$ cat config.mk
export PLATFORM = asap7
export DESIGN_NAME = register_file_core
export DESIGN_NICKNAME = d
export VERILOG_FILES = /design/src/rtl/rf_pkg.sv /design/src/rtl/rf_clear_seq.sv /design/src/rtl/register_file_core.sv
export SDC_FILE = /design/constraint.sdc
export NUM_CORES = 1
export LEC_CHECK = 0
export BUFFER_PORTS_ARGS = -buffer_cell BUFx2_ASAP7_75t_R
export CAP_MARGIN = 15
export CORE_UTILIZATION = 54
export CORNER = TC
export CTS_CLUSTER_DIAMETER = 8
export DETAILED_ROUTE_END_ITERATION = 6
export PLACE_DENSITY = 0.79
export SLEW_MARGIN = 20
export SYNTH_ARGS = -nofsm -noshare
export SYNTH_HDL_FRONTEND = slang
export SYNTH_SLANG_ARGS = --single-unit
$ cat constraint.sdc
# times in ps, capacitances in fF
create_clock -name CLK -period 310 [get_ports CLK]
set_clock_uncertainty 5 [all_clocks]
set_input_delay 31 -clock CLK [delete_from_list [all_inputs] [get_ports CLK]]
set_output_delay 31 -clock CLK [all_outputs]
set_load 1 [all_outputs]
$ cat src/rtl/rf_pkg.sv
// Shared definitions for the integer register file and the opcode-steered
// register-file mux that feeds it.
package rf_pkg;

    localparam int RF_NUM_REGS = 32;
    localparam int RF_ADDR_W   = 5;
    localparam int RF_DATA_W   = 32;

    typedef enum logic {
        RF_ST_CLEAR = 1'b0,
        RF_ST_READY = 1'b1
    } rf_state_t;

    // RV32I major opcodes, shared with the register-file mux
    localparam logic [6:0] OP_LUI    = 7'b0110111;
    localparam logic [6:0] OP_AUIPC  = 7'b0010111;
    localparam logic [6:0] OP_JAL    = 7'b1101111;
    localparam logic [6:0] OP_JALR   = 7'b1100111;
    localparam logic [6:0] OP_BRANCH = 7'b1100011;
    localparam logic [6:0] OP_LOAD   = 7'b0000011;
    localparam logic [6:0] OP_STORE  = 7'b0100011;
    localparam logic [6:0] OP_IMM    = 7'b0010011;
    localparam logic [6:0] OP_REG    = 7'b0110011;
    localparam logic [6:0] OP_FENCE  = 7'b0001111;
    localparam logic [6:0] OP_SYSTEM = 7'b1110011;

endpackage

$ cat src/rtl/rf_clear_seq.sv
// Clear sequencer: owns the register-file write port after reset or on a
// clear request and walks entries 1..NUM_REGS-1 writing zero.
//
// state       | meaning
// RF_ST_CLEAR | zeroing entry cnt this edge, array unavailable
// RF_ST_READY | normal operation, array owned by the core
module rf_clear_seq
    import rf_pkg::*;
#(
    parameter int NUM_REGS = RF_NUM_REGS,
    parameter int ADDR_W   = RF_ADDR_W
) (
    input  logic              CLK,
    input  logic              RST,
    input  logic              clr_req,
    output logic              busy,
    output logic              clr_we,
    output logic [ADDR_W-1:0] clr_addr
);

    localparam logic [ADDR_W-1:0] CNT_FIRST = ADDR_W'(1);
    localparam logic [ADDR_W-1:0] CNT_LAST  = ADDR_W'(NUM_REGS - 1);

    rf_state_t         state;
    logic [ADDR_W-1:0] cnt;

    always_ff @(posedge CLK) begin
        if (RST) begin
            state <= RF_ST_CLEAR;
            cnt   <= CNT_FIRST;
            busy  <= 1'b1;
        end else begin
            case (state)
                RF_ST_CLEAR: begin
                    // cnt parks at the last entry rather than wrapping to x0
                    if (cnt == CNT_LAST) begin
                        state <= RF_ST_READY;
                        busy  <= 1'b0;
                    end else begin
                        cnt <= cnt + CNT_FIRST;
                    end
                end
                RF_ST_READY: begin
                    if (clr_req) begin
                        state <= RF_ST_CLEAR;
                        cnt   <= CNT_FIRST;
                        busy  <= 1'b1;
                    end
                end
                default: begin
                    state <= RF_ST_CLEAR;
                    cnt   <= CNT_FIRST;
                    busy  <= 1'b1;
                end
            endcase
        end
    end

    assign clr_we   = busy;
    assign clr_addr = cnt;

endmodule

$ cat src/rtl/register_file_core.sv
// RV32I integer register file: two combinational read ports, one write port,
// hardwired x0, optional write-to-read bypass and a sequenced clear engine.
module register_file_core
    import rf_pkg::*;
#(
    parameter int NUM_REGS = RF_NUM_REGS,
    parameter int ADDR_W   = RF_ADDR_W,
    parameter int DATA_W   = RF_DATA_W,
    parameter int BYPASS   = 1
) (
    input  logic              CLK,
    input  logic              RST,
    input  logic              i_CLR,
    input  logic              i_WE,
    input  logic [ADDR_W-1:0] i_RD,
    input  logic [ADDR_W-1:0] i_RS1,
    input  logic [ADDR_W-1:0] i_RS2,
    input  logic [DATA_W-1:0] i_REG_IN,
    output logic [DATA_W-1:0] o_REG_OUT1,
    output logic [DATA_W-1:0] o_REG_OUT2,
    output logic              o_BUSY
);

    logic [DATA_W-1:0] mem [NUM_REGS];
    logic              busy;
    logic              clr_we;
    logic [ADDR_W-1:0] clr_addr;
    logic              rd_nonzero;
    logic              user_we;
    logic              byp_en;

    rf_clear_seq #(
        .NUM_REGS (NUM_REGS),
        .ADDR_W   (ADDR_W)
    ) u_clear_seq (
        .CLK      (CLK),
        .RST      (RST),
        .clr_req  (i_CLR),
        .busy     (busy),
        .clr_we   (clr_we),
        .clr_addr (clr_addr)
    );

    assign rd_nonzero = (i_RD != '0);
    // A clear request in the same cycle takes the array, so the write is lost
    assign user_we    = i_WE && rd_nonzero && !busy && !i_CLR;
    assign byp_en     = (BYPASS != 0) && i_WE && rd_nonzero && !busy;

    always_ff @(posedge CLK) begin
        if (!RST) begin
            if (clr_we) begin
                mem[clr_addr] <= '0;
            end else if (user_we) begin
                mem[i_RD] <= i_REG_IN;
            end
        end
    end

    always_comb begin
        o_REG_OUT1 = '0;
        if (!busy && (i_RS1 != '0)) begin
            o_REG_OUT1 = (byp_en && (i_RD == i_RS1)) ? i_REG_IN : mem[i_RS1];
        end
    end

    always_comb begin
        o_REG_OUT2 = '0;
        if (!busy && (i_RS2 != '0)) begin
            o_REG_OUT2 = (byp_en && (i_RD == i_RS2)) ? i_REG_IN : mem[i_RS2];
        end
    end

    assign o_BUSY = busy;

endmodule

==> results.cfg, run 1 <==
[run_status]
outcome = finished, violations left
failed_checks = negative setup slack

[setup_path]
crit_path_max_fanout = 3
reg2reg_depth = 12
crit_required_ps = 274
start_kind = flop
crit_path_end_kind = output pin
crit_arrival_ps = 399
critical_path_class = flop to output pin

[synthesis]
synth_area_leaders = DFFHQNx1 35%, AO21x1 13%, NOR2x1 11%
yosys.area.top_type_share = 0.346
synthArstFlopShare = 0
synthSimpleGateAreaFrac = 0.258
synth_fa_ha_area_frac = 0
synth.distinct_cells = 39
syn_inst = 7271
synth_area_leader_cell = DFFHQNx1
ys_dominant_reg_cell = DFFHQNx1
syn-num-nets = 7322
synth.most_common_cell = AO21x1
ys_ff_latch = 1031
ys_warn_count = 1
synth_comb_area_leader = compound AO/OA/AOI/OAI gates
synth_compound_area_frac = 0.294
syn-cell-area_um2 = 868
synth_xor_area_frac = 0.00185
netlist_top_cells_count = 1282 x AO21x1, 1082 x NOR2x1, 1031 x DFFHQNx1
yosysSeqAreaShare = 0.346
avgSynthCellArea_um2 = 0.119

[clock_network]
insertion_delay_ps = 116
htree_levels = 2
clock-sinks = 1031
clock_path_buffers = 3
tritoncts = done
clk_pin_slew_ps = 18
cts_buffers = 60
cts-root-buf = BUFx8

[final_layout]
design_area_mm2 = 0.00100
antenna_cells = 0
drive_gt1_frac = 0.365
filler_cell_count = 7084
area_growth_pct = 15.6
final_net_count = 7845
fin_util = 0.627
instances_no_fill = 8216

[power_and_ir_drop]
ir_drop_uv = 6310
p_comb_frac = 0.216
clkPwrFrac = 0.305
fin_total_pwr_w = 0.0104
p_seq_frac = 0.479
p_int_w = 0.00748
p_leak_nw = 1100
p_sw_frac = 0.284
power.switching_w = 0.00297
p_per_area_mw_per_mm2 = 10400

[sta]
fin_ws_ps = -125
timing.final.crit_period_ps = 435
slew_viol_final = 0
setup_viol = 1088
rsz0062_at_grt = yes
tightest_slew_ps = 125
hold_violations = 0
fmax_mhz = 2300
period_share = 1.40
relSlewSlack = 0.611
fin_hold_ws_ps = 10.2

[detailed_routing]
dr.pass1.iters = 6
vias = 74100
postRouteAntennaNets = 0
drtIter0Drc = 2531
drcViolationCount = 0
avgRoutedWirePerCell_um = 3.48
drt_wl_total_mm = 28.6
vias_per_cell = 9.02

[floorplanning]
placementRows = 148
die_x_um = 42.1
die_y_um = 42.1
dieArea_mm2 = 0.00177
core-area_mm2 = 0.00160
ios = 116
initial_core_util = 0.542

[placed_design]
io_buffers = 115
hpwl_mm = 18.0
dp.cells = 7777
placed_cell_area_um2 = 912
place_congestion = 0.643

[worst_hold_path]
holdPathStages = 6
worstHoldPathType = input pin to flop

[global_route]
track_usage = 0.174
grt.overflow.total = 0
grt_pass1_vias = 61600
grt_max_degree = 46
grt_pass1_wl_mm = 37.6

[flow_run]
max_cap_viol_count = 0
## logic make-up after synthesis
| logic type | Yosys count |
|---|---|
| compound gates | 2482 |
| xor+xnor | 10 |
| buf+inv | 1214 |
| flops | 1031 |
| simple gates | 2534 |
## layer usage
metal	vias up	track usage	wire (um)
M5	63	0.0361	1210
M6	9	0.000735	64
M7	-	0.000219	13
M2	38900	0.392	7810
M1	25800	-	-
M4	1062	0.0708	6220
M3	8274	0.349	13300
## what timing repair did
item / 4_1_cts / 5_1_grt
gates cloned: 27 / 51
gates resized for setup: 253 / 397
setup buffers: 92 / 88
hold buffers: 76 / 0
pin swaps: 213 / 129
setup endpoints to repair: 1061 / 1088
endpoints found under the hold margin: 968 / 0
## final timing paths
path | from | to | slack [ps]
max | mem[27][7] | o_REG_OUT2[7] | -125
min reg2reg | mem[0][1] | mem[0][1] | 50
max reg2reg | u_clear_seq.busy | mem[31][10] | -86
min | i_REG_IN[18] | mem[2][18] | 10
## metrics by stage
stage / TNS, ps / setup WS (ps)
after floorplan: -14103 / -16.4
after global placement: -36859 / -66.5
after detailed placement: -38913 / -67.4
after CTS: -40932 / -128
after global routing: -69030 / -134
final: -63538 / -125
## power by group through the flow
stage	clock, W	sequential, W	combinational, W
5_1_grt	0.00327	0.00501	0.00232
4_1_cts	0.00315	0.00499	0.00215
3_5_place_dp	0	0.00511	0.00203
6_report	0.00318	0.00500	0.00226
3_3_place_gp	0	0.00511	0.00201
2_1_floorplan	0	0.00508	0.00166
## cells in the final DEF, fill, tap and decap left out, drive strengths merged
cell type | synthesis | final
AO21 | 1342 | 1342
BUF | 739 | 1280
NOR2 | 1083 | 1083
DFFHQN | 1031 | 1031
NAND2 | 689 | 689
OA211 | 656 | 656
INV | 475 | 498
AND2 | 309 | 309
OA21 | 191 | 192
AND3 | 180 | 180
OR3 | 142 | 142
AOI22 | 127 | 127
AO221 | 56 | 56
OR4 | 41 | 41
AO32 | 38 | 39
OAI21 | 31 | 31
OR5 | 30 | 30
OA33 | 30 | 30
OR2 | 29 | 29
AND4 | 21 | 21
CKINVDC | 0 | 8
XOR2 | 6 | 6
AND5 | 6 | 6
XNOR2 | 4 | 4
OA22 | 4 | 4
NAND3 | 4 | 4
AOI21 | 3 | 3
AOI211 | 2 | 2
AOI221 | 1 | 1
AO22 | 1 | 1
## layout make-up
class / instances / area, um^2 / area share
Timing Repair Buffer: 1198 / 148 / 0.147
Tap cell: 371 / 10.8 / 0.0108
Inverter: 475 / 21.0 / 0.0209
Sequential cell: 1031 / 301 / 0.300
Clock buffer: 82 / 22.8 / 0.0227
Clock inverter: 31 / 4.91 / 0.00490
Multi-Input combinational cell: 5028 / 496 / 0.494
## worst max-delay path: stages (launching register included)
cell,delay [ps]
DFFHQNx1,65
NAND2x1,12
OA211x2,35
OR3x1,31
AND3x1,22
OR5x1,50
AO21x2,39
BUFx3,24
## sequential cells by signal, summed over array words and instances, names as in the netlist
signal / count
mem: 1024
u_clear_seq.state: 1
u_clear_seq.busy: 1
u_clear_seq.clr_addr: 5
(Power assumes the default switching activity.)
==> run 2: changes to the inputs <==
Settings changed: HOLD_SLACK_MARGIN set to 12.0.
==> run 2 against run 1 <==
Effect of this change: the run still ends with negative setup slack unresolved; highest routed layer unchanged; cell count increased by 0.16%; global-route usage about the same; final area hardly changed; sequential power about the same; core utilization hardly changed.
==> results.cfg, run 2 (synthesis gave the netlist of run 1 again) <==
[final_layout]
drive_gt1_frac = 0.365
largest-register = mem
instances_no_fill = 8229
largest_reg_flops = 1024
antenna_cells = 0
final_cell_mix = 1279 x AO21x1, 1031 x DFFHQNx1, 894 x NOR2x1, 672 x NAND2x1, 656 x OA211x2
final_net_count = 7858
area_growth_pct = 15.7
final_common_cell = AO21x1

[detailed_routing]
wl_m2_mm = 7.77
wl_m3_mm = 13.1
vias_per_cell = 8.96
vias = 73800
postRouteAntennaNets = 0
drcViolationCount = 0
avgRoutedWirePerCell_um = 3.46
wl_m4_mm = 6.19
dr.pass1.iters = 5
drt_wl_total_mm = 28.5
drtIter0Drc = 2501

[sta]
slew_viol_final = 0
tightest_slew_ps = 126
timing.final.crit_period_ps = 437
setup_viol = 1088
fmax_mhz = 2290
period_share = 1.41
relSlewSlack = 0.607
fin_ws_ps = -127
rsz0062_at_grt = yes
hold_violations = 0
fin_hold_ws_ps = 17.2

[placed_design]
hpwl_mm = 18.0
post-place-ws_ps = -67.4
dp.cells = 7777
io_buffers = 115
place_congestion = 0.643

[run_status]
failed_checks = negative setup slack
outcome = finished, violations left

[floorplanning]
initial_core_util = 0.542
die_x_um = 42.1
ios = 116
die_y_um = 42.1
core-area_mm2 = 0.00160
dieArea_mm2 = 0.00177
placementRows = 148

[clock_network]
clk_pin_slew_ps = 19
cts-root-buf = BUFx8
clock_path_buffers = 3
htree_levels = 2
clock-sinks = 1031
cts_buffers = 60
insertion_delay_ps = 116
tritoncts = done

[setup_path]
crit_top_cell = BUFx3
crit_arrival_ps = 401
path_cells = BUFx3 -> NAND2x2 -> BUFx3 -> OR3x1 -> AND2x6 -> BUFx12f -> OA21x2 -> AO21x1 -> BUFx3
critical_path_class = flop to output pin
slowest_delay_ps = 56
crit_required_ps = 274
cpMaxStageDelayCell = DFFHQNx1
crit_path_end_kind = output pin
crit_path_max_fanout = 8
start_kind = flop

[power_and_ir_drop]
p_leak_nw = 1100
ir_drop_uv = 6280
p_per_area_mw_per_mm2 = 10400

[global_route]
grt_pass1_vias = 61800
grt_pass1_wl_mm = 37.7
grt.overflow.total = 0
grt_max_degree = 46
track_usage = 0.174

[flow_run]
max_cap_viol_count = 0

[worst_hold_path]
worstHoldPathType = input pin to flop
[run 2: changes by cell type in the layout (fill, tap and decap cells not counted)]
cell and delta:
BUFx2 +18, NOR2x1 +9, NOR2x2 -9, BUFx6f -5
BUFx3 -2, BUFx4 -2, BUFx4f +2, BUFx10 +1
BUFx12f +1, NAND2x1 -1, NAND2x2 +1
[run 2: metal layers]
| layer | share of wire | GRT usage |
|---|---|---|
| M6 | 0.0034 | 0.00123 |
| M4 | 0.22 | 0.0715 |
| M7 | 0.00091 | 0 |
| M3 | 0.46 | 0.349 |
| M2 | 0.27 | 0.392 |
| M5 | 0.044 | 0.0369 |
[run 2: worst max-delay path: cells and delay by family, from the launching register on]
family / cells / cell delay (ps)
flip-flops: 1 / 56
buffers and inverters: 4 / 95
AND/OR/NAND/NOR: 3 / 72
AO/OA/AOI/OAI: 2 / 53
[run 2: through the flow]
step	setup TNS, ps	cell area [um^2]	utilization	total power [W]
final	-60368	1000	0.627	0.0104
after global routing	-68012	1000	0.627	0.0106
after CTS	-40932	969	0.605	0.0103
after detailed placement	-38913	912	0.569	0.00715
after global placement	-36859	912	0.569	0.00712
after floorplan	-14103	872	-	0.00674
[run 2: area by class of cell]
type,instances,area [um^2]
Timing Repair Buffer,1211,149
Multi-Input combinational cell,5028,495
Fill cell,7097,597
Tap cell,371,10.8
Clock inverter,31,4.91
Sequential cell,1031,301
Inverter,475,21.0
Clock buffer,82,22.8
[run 2: path summary, 6_finish.rpt]
check / cells after the start / end / start / slack (ps)
max: 9 / o_REG_OUT1[15] / u_clear_seq.busy / -127
min: 6 / mem[3][6] / i_REG_IN[6] / 17
max reg2reg: 14 / mem[16][5] / u_clear_seq.busy / -88
min reg2reg: 1 / mem[0][1] / mem[0][1] / 50
[run 2: timing repair]
action                                   CTS  global route
hold buffers                              94             0
resized for setup                        253           392
endpoints found under the setup margin  1061          1088
pin swaps                                213           118
setup buffers                             92            86
hold endpoints to repair                 972             0
gates cloned                              27            48
[run 2: power breakdown]
group          total [W]  leakage, nW  internal, W  switching (W)
Sequential       0.00500          223      0.00459       0.000406
Clock            0.00319         39.9      0.00162        0.00157
Combinational    0.00225          840      0.00126       0.000990
Total             0.0104         1100      0.00747        0.00296
